<file path="src/rtl/down_timer.sv">
// Loadable down-counting timer with one-shot / auto-reload modes, a one-cycle
// terminal-count pulse, a saturating expiry counter and an output-enabled count bus.
module down_timer #(
    parameter int WIDTH = 8,
    parameter int EXP_W = 4
) (
    input  logic             clk,
    input  logic             rst,
    input  logic             load,
    input  logic [WIDTH-1:0] load_val,
    input  logic             en,
    input  logic             auto_reload,
    input  logic             oe,
    output logic [WIDTH-1:0] count_out,
    output logic             tc,
    output logic             busy,
    output logic             done,
    output logic [EXP_W-1:0] exp_cnt
);

    typedef enum logic [1:0] {
        S_IDLE = 2'd0,
        S_RUN  = 2'd1,
        S_DONE = 2'd2
    } state_t;

    localparam logic [WIDTH-1:0] ONE = WIDTH'(1);

    state_t             state_q, state_d;
    logic [WIDTH-1:0]   count_q, count_d;
    logic [WIDTH-1:0]   reload_q, reload_d;
    logic               tc_q, tc_d;
    logic [EXP_W-1:0]   exp_q, exp_d;

    // Expiry counter sticks at all-ones instead of wrapping back to zero.
    function automatic logic [EXP_W-1:0] sat_inc(input logic [EXP_W-1:0] v);
        return (&v) ? v : v + 1'b1;
    endfunction

    always_ff @(posedge clk) begin
        if (rst) begin
            state_q  <= S_IDLE;
            count_q  <= '0;
            reload_q <= '0;
            tc_q     <= 1'b0;
            exp_q    <= '0;
        end else begin
            state_q  <= state_d;
            count_q  <= count_d;
            reload_q <= reload_d;
            tc_q     <= tc_d;
            exp_q    <= exp_d;
        end
    end

    always_comb begin
        state_d  = state_q;
        count_d  = count_q;
        reload_d = reload_q;
        tc_d     = 1'b0;
        exp_d    = exp_q;
        if (load) begin
            // Load wins over en; a zero start value has nothing to count.
            count_d  = load_val;
            reload_d = load_val;
            exp_d    = '0;
            state_d  = (load_val != '0) ? S_RUN : S_IDLE;
        end else if (state_q == S_RUN && en) begin
            if (count_q == ONE) begin
                tc_d  = 1'b1;
                exp_d = sat_inc(exp_q);
                if (auto_reload) begin
                    count_d = reload_q;
                end else begin
                    count_d = '0;
                    state_d = S_DONE;
                end
            end else begin
                count_d = count_q - ONE;
            end
        end
    end

    assign count_out = oe ? count_q : '0;
    assign tc        = tc_q;
    assign busy      = (state_q == S_RUN);
    assign done      = (state_q == S_DONE);
    assign exp_cnt   = exp_q;

endmodule

</file>
<file path="config.mk">
export PLATFORM = asap7
export DESIGN_NAME = down_timer
export DESIGN_NICKNAME = d
export VERILOG_FILES = /design/src/rtl/down_timer.sv
export SDC_FILE = /design/constraint.sdc
export NUM_CORES = 1
export LEC_CHECK = 0
export BUFFER_PORTS_ARGS = -buffer_cell BUFx2_ASAP7_75t_R
export CAP_MARGIN = 15
export CORE_MARGIN = 1
export CORE_UTILIZATION = 57
export CORNER = BC
export CTS_BUF_LIST = BUFx8_ASAP7_75t_R
export CTS_CLUSTER_DIAMETER = 40
export CTS_CLUSTER_SIZE = 40
export DETAILED_ROUTE_END_ITERATION = 7
export GPL_TIMING_DRIVEN = 1
export PLACE_DENSITY = 0.82
export RECOVER_POWER = 50
export SLEW_MARGIN = 20
export SYNTH_ARGS = -nofsm -noshare
export SYNTH_HDL_FRONTEND = slang
export SYNTH_SLANG_ARGS = --single-unit
</file>
<file path="constraint.sdc">
# times in ps, capacitances in fF
create_clock -name clk -period 230 [get_ports clk]
set_input_delay 23 -clock clk [delete_from_list [all_inputs] [get_ports clk]]
set_output_delay 23 -clock clk [all_outputs]
set_load 1 [all_outputs]
</file>
==> results of run 1 <==
## final cells by class
class	count	area [um^2]
clock inverter	1	0.0437
sequential	23	6.71
timing repair buffer	29	2.13
inverter	26	1.14
clock buffer	3	0.525
tap	42	1.22
fill	178	10.1
multi-input combinational	107	11.5
## metrics by stage
step	cells	total power [mW]	hold WS, ps
2_1_floorplan	164	0.245	19.3
3_3_place_gp	227	0.256	34.5
3_5_place_dp	227	0.257	34.9
4_1_cts	231	0.363	1.50
5_1_grt	231	0.371	2.09
6_report	231	0.362	1.20
## critical path, cell delays in order, from the launching register on
cell	delay (ps)
DFFHQNx1	58
AND4x1	37
AND4x2	35
AND5x1	31
OA21x2	16
## flip-flops by register name, summed over array words and instances, names as in the netlist
signal,flops
exp_cnt,4
state_q,2
tc,1
count_q,8
reload_q,8
## worst max path at each step
stage,from,endpoint,slack [ps],cells past startpoint
2_1_floorplan,count_q[4]$_SDFFE_PP0P_,exp_cnt[3]$_SDFFE_PP0P_,55,5
3_3_place_gp,count_q[2]$_SDFFE_PP0P_,exp_cnt[3]$_SDFFE_PP0P_,45,4
3_5_place_dp,count_q[2]$_SDFFE_PP0P_,exp_cnt[3]$_SDFFE_PP0P_,41,4
4_1_cts,count_q[2]$_SDFFE_PP0P_,exp_cnt[3]$_SDFFE_PP0P_,47,4
5_1_grt,count_q[2]$_SDFFE_PP0P_,exp_cnt[3]$_SDFFE_PP0P_,40,4
6_report,count_q[2]$_SDFFE_PP0P_,exp_cnt[3]$_SDFFE_PP0P_,46,4
## where the power goes
part / internal [mW] / total, mW / switching (mW)
registers: 0.160 / 0.172 / 0.0124
clock network: 0.0604 / 0.108 / 0.0480
logic: 0.0454 / 0.0815 / 0.0360
## metal layers
metal / part of all wire [%] / GRT usage, % / routed length (um)
M2: 39 / 20.0 / 157
M3: 46 / 16.8 / 186
M4: 12 / 3.65 / 50
M5: 3.0 / 2.57 / 12
M6: 0 / 0 / 0
M7: 0 / 0 / 0
## cell families (layout without fill, tap and decap cells)
logic type	after synthesis	after routing	share of synthesized area (%)
flip-flops	23	23	33.3
AND/OR/NAND/NOR	64	64	30.1
buffers and inverters	34	59	9.63
XOR/XNOR	6	6	4.78
AO/OA/AOI/OAI	37	37	22.2
## layout by cell type, fill, tap and decap left out, drive strengths merged
cell type / instances
DFFHQN: 23
AND3: 10
NAND3: 1
INV: 27
AOI221: 1
AOI211: 3
AO21: 4
AO221: 1
OAI21: 1
AOI21: 3
AND5: 4
OR3: 3
OA31: 1
AO32: 1
OR4: 5
AND2: 16
OA21: 10
AO22: 2
BUF: 32
AND4: 4
NOR2: 7
OR5: 4
OR2: 3
XNOR2: 6
NAND2: 7
OA211: 10
==> results.toml, run 1 <==
[status]
outcome = "completed"

[pwr]
power.density_nw_per_um2 = 15600
peakVddDrop_mv = 8.24
cellLeakagePower_nw = 13.8

[run]
max_cap_violations = 0

[synth]
synth_top_area_share_pct = 33.3
synth_seq_cells = 23
yosysMostFrequentCell = "INVx1"
async_reset_ff_share_pct = 0
syn_nets = 178
post-synth-top-area-cell = "DFFHQNx1"
yosysSeqAreaShare_pct = 33.3
avgSynthCellArea_um2 = 0.123
synth_flop_cell = "DFFHQNx1"
synthTopCellsByArea = "DFFHQNx1 33%, AND2x2 7.0%, OA211x2 5.8%"
yosys_warnings = 1
netlist_area_um2 = 20.1
synth_cell_types = 28
netlist_instances = 164
synth_common_cells = "26 x INVx1, 23 x DFFHQNx1, 16 x AND2x2"

[floorplanning]
die_x_um = 7.94
rows = 21
io_pins = 29
floorplan.initialDensity_pct = 60.3
die_y_um = 7.94
die_area_um2 = 63.1
core_area_um2 = 33.4

[worst_setup_path]
start_kind = "register"
regToRegSetupSlack_ps = 46
cp.required_ps = 258
cp.arrival_ps = 212
worstReg2RegStart = "count_q[2]$_SDFFE_PP0P_"
crit_fanout = 8
r2r_end = "exp_cnt[3]$_SDFFE_PP0P_"
end_kind = "register"
path_class = "register to register"
reg2reg_depth = 4

[timing]
min_period_ps = 184
fmax_ghz = 5.43
fin_crit_sh_pct = 80.0
finalSetupViolCount = 0
fin_ws_ps = 45.9
relSlewSlack_pct = 75.8
finalHoldViolations = 0
rsz0062_at_grt = "no"
slew_violations = 0
worstMarginPinSlew_ps = 77.3
fin_setup_tns_ps = 0
skew_ps = 1.66

[clock_tree]
post-cts-setup-buffers = 0
htreeDepth = 1
cts_buffers = 3
clk_pin_slew_ps = 13
cts_buffer_depth = 2
cts_tree = "built"
cts_hold_buf = 0
cts_resized = 0
clock_sinks = 23
cts-root-buf = "BUFx8"
clock_latency_ps = 35

[placement]
finalWeightedCongestion = 0.521
dp_hpwl_um = 314
place_area_um2 = 22.7
pre_cts_ws_ps = 41.3
numPortBuffers = 28

[drt]
routed_via_density = 6.71
firstDrtPassIters = 3
avgRoutedWirePerCell_um = 1.76
postRouteAntennaNets = 0
drc = 0
routed_wl_um = 406
dr_total_vias = 1551
first_iter_violations = 30

[global_routing]
grt_pass1_vias = 1542
grt_pass1_wl_um = 688
grt.total_usage_pct = 8.79
grt_max_degree = 19
grt_overflow = 0

[final_layout]
syn2layout_area_growth_pct = 15.5
num_antenna_cells = 0
nets = 204
drive_above_1_share_pct = 41.8
design_area_um2 = 23.3
fin_util_pct = 69.7

[worst_hold_path]
hold_path_class = "primary input to register"
hold_path_depth = 2
whs_endpoint = "reload_q[3]$_SDFFE_PP0P_"
min-delay-start = "rst"
Note: power is estimated with default switching activity, not from simulation.
==> run 2: changes to the inputs <==
Settings changed: ABC_AREA from default to 1, CORE_UTILIZATION 57 to 58, PLACE_DENSITY 0.82 to 0.83.
Clock period 230 ps to 170 ps, I/O delays scaled along.
==> results.toml, run 2 <==
[synth]
syn_nets = 199
synth_flop_cell = "DFFHQNx1"
yosys_warnings = 1
avgSynthCellArea_um2 = 0.121
yosysSeqAreaShare_pct = 30.0
synth_cell_types = 24
synth_seq_cells = 23
netlist_instances = 185
post-synth-top-area-cell = "DFFHQNx1"
synth_top_area_share_pct = 30.0
synth_common_cells = "24 x NOR2x1, 23 x DFFHQNx1, 23 x INVx1"
yosysMostFrequentCell = "NOR2x1"
synthTopCellsByArea = "DFFHQNx1 30%, AOI21x1 9.9%, NOR2x1 9.4%"
netlist_area_um2 = 22.4
async_reset_ff_share_pct = 0

[global_routing]
grt_max_degree = 14
grt.total_usage_pct = 7.86
grt_pass1_wl_um = 689
grt_overflow = 0
grt_pass1_vias = 1640

[worst_setup_path]
worstReg2RegStart = "state_q[0]$_SDFFE_PP0P_"
cp.arrival_ps = 188
regToRegSetupSlack_ps = 6
end_kind = "register"
cp.required_ps = 195
crit_path_start = "state_q[0]$_SDFFE_PP0P_"
reg2reg_depth = 6
cp-endpoint = "exp_cnt[1]$_SDFFE_PP0P_"
crit_fanout = 6
start_kind = "register"
path_class = "register to register"
r2r_end = "exp_cnt[1]$_SDFFE_PP0P_"

[timing]
finalHoldViolations = 0
skew_ps = 1.53
fin_crit_sh_pct = 96.3
relSlewSlack_pct = 80.2
slew_violations = 0
rsz0062_at_grt = "no"
finalSetupViolCount = 0
fmax_ghz = 6.11
fin_setup_tns_ps = 0
min_period_ps = 164
worstMarginPinSlew_ps = 63.4

[run]
max_cap_violations = 0

[clock_tree]
clock_latency_ps = 35
cts_buffers = 3
cts_tree = "built"
cts-root-buf = "BUFx8"
htreeDepth = 1
cts_hold_buf = 0
cts_resized = 0
clock_sinks = 23
post-cts-setup-buffers = 0
clk_pin_slew_ps = 13
cts_buffer_depth = 2

[drt]
avgRoutedWirePerCell_um = 1.48
routed_via_density = 5.94
firstDrtPassIters = 2
first_iter_violations = 35
drc = 0
routed_wl_um = 395
dr_total_vias = 1585
postRouteAntennaNets = 0

[floorplanning]
die_y_um = 8.21
core_area_um2 = 36.6
floorplan.initialDensity_pct = 61.2
rows = 22
io_pins = 29
die_x_um = 8.21
die_area_um2 = 67.4

[final_layout]
num_antenna_cells = 0
drive_above_1_share_pct = 34.5
final_cell_mix = "30 x BUFx2, 24 x NOR2x1, 23 x INVx1, 23 x DFFHQNx1, 19 x AOI21x1"
design_area_um2 = 26.7
syn2layout_area_growth_pct = 19.4
fin_util_pct = 73.0
fill_cells = 212
nets = 238
final_common_cell = "BUFx2"

[placement]
dp_hpwl_um = 329
finalWeightedCongestion = 0.501
place_area_um2 = 26.2
numPortBuffers = 28

[pwr]
peakVddDrop_mv = 7.41
power.density_nw_per_um2 = 19900
cellLeakagePower_nw = 16.1

[worst_hold_path]
hold_path_class = "primary input to register"

[status]
outcome = "completed"
-- run 2: area by class of cell --
type | count | area (um^2) | area share, %
Multi-Input combinational cell | 128 | 13.7 | 51.2
Sequential cell | 23 | 6.71 | 25.1
Timing Repair Buffer | 42 | 3.24 | 12.1
Tap cell | 44 | 1.28 | 4.80
Inverter | 26 | 1.22 | 4.59
Clock buffer | 3 | 0.525 | 1.97
Clock inverter | 1 | 0.0583 | 0.218
-- run 2: per-stage QoR --
| step | cells | setup slack [ps] | hold slack (ps) | total power, mW |
|---|---|---|---|---|
| 3_3_place_gp | 263 | 6.49 | 38.3 | 0.385 |
| 2_1_floorplan | 185 | 1.93 | 30.8 | 0.357 |
| 6_report | 267 | 6.34 | 0.565 | 0.532 |
| 5_1_grt | 267 | 0.254 | 2.15 | 0.544 |
| 4_1_cts | 267 | 7.20 | 1.00 | 0.534 |
| 3_5_place_dp | 263 | 4.06 | 38.4 | 0.387 |
-- run 2: worst min-delay path by stage --
stage,start,to,cells after the start
after floorplan,load,count_q[6]$_SDFFE_PP0P_,3
after global placement,rst,state_q[0]$_SDFFE_PP0P_,2
after detailed placement,rst,state_q[0]$_SDFFE_PP0P_,2
after CTS,rst,state_q[0]$_SDFFE_PP0P_,2
after global routing,rst,state_q[0]$_SDFFE_PP0P_,2
final,rst,state_q[0]$_SDFFE_PP0P_,2
-- run 2: critical path, stage by stage (launching register included) --
cell and delay, ps:
DFFHQNx1 44, INVx2 10, AND2x4 17, NAND2x1 23, AOI21x1 27, AO21x1 23, AOI21x1 9
-- run 2: layer usage --
layer,wire length [um],track usage (%)
M2,149,16.4
M3,201,16.5
M4,28,2.64
M5,15,2.71
M6,0,0
M7,0,0
-- run 2: cell families after synthesis --
kind of cell,Yosys count,synth area share (%)
compound gates,52,25.5
xor+xnor,5,3.59
buf+inv,34,8.87
flops,23,30.0
simple gates,71,32.1
-- run 2: report_power, final --
group | switching, mW | internal [mW] | leakage, nW | total (mW)
combinational | 0.0878 | 0.0662 | 11.9 | 0.154
clock | 0.0686 | 0.0822 | 0.489 | 0.151
sequential | 0.00975 | 0.217 | 3.73 | 0.227
==> run 3: changes to the inputs <==
Clock period 170 ps to 180 ps, I/O delays scaled along.
==> results.toml, run 3 (same netlist as run 2, synthesis figures left out) <==
[drt]
dr_total_vias = 1586
highest_layer = "M5"
drt-m2-wl_um = 142
routed_wl_um = 402
drc = 0
routed_via_density = 6.03
firstDrtPassIters = 2
avgRoutedWirePerCell_um = 1.53
dr_wl_m3_um = 208
m4_length_um = 35
postRouteAntennaNets = 0
first_iter_violations = 11

[floorplanning]
die_y_um = 8.21
rows = 22
core_area_um2 = 36.6
io_pins = 29
die_x_um = 8.21
floorplan.initialDensity_pct = 61.2
die_area_um2 = 67.4

[worst_setup_path]
cp_slowest_cell = "DFFHQNx1"
cp.arrival_ps = 191
cp.required_ps = 205
path_class = "register to register"
end_kind = "register"
crit_path_frequent_cell = "AOI21x1"
slowest_delay_ps = 41
crit_fanout = 6
crit_path_cell_trace = "INVx1, AND2x4, NAND2x1, AOI21x1, AO21x1, AOI21x1"
critPathBufInv = 1
crit_family = "compound AO/OA/AOI/OAI gates"
start_kind = "register"

[final_layout]
num_antenna_cells = 0
syn2layout_area_growth_pct = 17.6
final_cell_mix = "33 x BUFx2, 24 x INVx1, 24 x NOR2x1, 23 x DFFHQNx1, 19 x AOI21x1"
nets = 234
fin_util_pct = 71.9
final_common_cell = "BUFx2"
drive_above_1_share_pct = 32.9

[timing]
fin_ws_ps = 13.6
relSlewSlack_pct = 75.3
fin_setup_tns_ps = 0
skew_ps = 1.96
min_period_ps = 166
fmax_ghz = 6.01
rsz0062_at_grt = "no"
fin_crit_sh_pct = 92.4
finalSetupViolCount = 0
worstMarginPinSlew_ps = 79.2
finalHoldViolations = 0
slew_violations = 0

[placement]
finalWeightedCongestion = 0.509
numPortBuffers = 28
dp_hpwl_um = 330
pre_cts_ws_ps = 13.6

[pwr]
peakVddDrop_mv = 6.72
intPower_mw = 0.343
power.density_nw_per_um2 = 19000
seq_power_share_pct = 43.0
combPwrFrac_pct = 28.5
clkPwrFrac_pct = 28.5
p_total_mw = 0.499
cellLeakagePower_nw = 15.5
p_sw_mw = 0.156
sw_frac_of_total_pct = 31.3

[clock_tree]
clock_latency_ps = 35
clock_sinks = 23
cts_hold_buf = 0
cts_resized = 0
cts_buffer_depth = 2
cts-root-buf = "BUFx8"
htreeDepth = 1
clk_pin_slew_ps = 13
post-cts-setup-buffers = 0
cts_tree = "built"
cts_buffers = 3

[global_routing]
grt_pass1_vias = 1603
grt_overflow = 0
grt_max_degree = 14
grt.total_usage_pct = 7.76
grt_pass1_wl_um = 669

[run]
max_cap_violations = 0

[worst_hold_path]
hold_path_class = "primary input to register"

[status]
outcome = "completed"
run 3: power by group through the flow:
stage / logic (mW) / registers, mW / clock network, mW
floorplan: 0.117 / 0.220 / 0
global placement: 0.142 / 0.220 / 0
detailed placement: 0.144 / 0.221 / 0
CTS: 0.144 / 0.215 / 0.142
global route: 0.148 / 0.215 / 0.148
finish: 0.142 / 0.214 / 0.142
run 3: cell type report:
type	count	area (um^2)
Multi-Input combinational cell	128	13.7
Clock buffer	3	0.525
Clock inverter	1	0.0583
Tap cell	44	1.28
Inverter	26	1.21
Timing Repair Buffer	38	2.84
Fill cell	194	10.3
Sequential cell	23	6.71
run 3: metal layers:
metal	track usage, %	vias up
M3	16.9	76
M1	-	661
M4	2.76	17
M7	0	-
M5	2.77	0
M2	15.2	832
M6	0	0
run 3: final timing paths:
| kind | startpoint | to | slack, ps | depth (start not counted) |
|---|---|---|---|---|
| max | state_q[0]$_SDFFE_PP0P_ | exp_cnt[0]$_SDFFE_PP0P_ | 14 | 6 |
| min reg2reg | state_q[1]$_SDFFE_PP0P_ | state_q[1]$_SDFFE_PP0P_ | 41 | 1 |
| max reg2reg | state_q[0]$_SDFFE_PP0P_ | exp_cnt[0]$_SDFFE_PP0P_ | 14 | 6 |
| min | rst | state_q[0]$_SDFFE_PP0P_ | 2 | 2 |
run 3: stage by stage:
| stage | hold WS, ps | cells | instance area [um^2] |
|---|---|---|---|
| after floorplan | 31.8 | 185 | 22.4 |
| after global placement | 39.2 | 259 | 25.9 |
| after detailed placement | 38.8 | 259 | 25.9 |
| after CTS | 1.86 | 263 | 26.4 |
| after global routing | 2.11 | 263 | 26.3 |
| final | 1.87 | 263 | 26.3 |
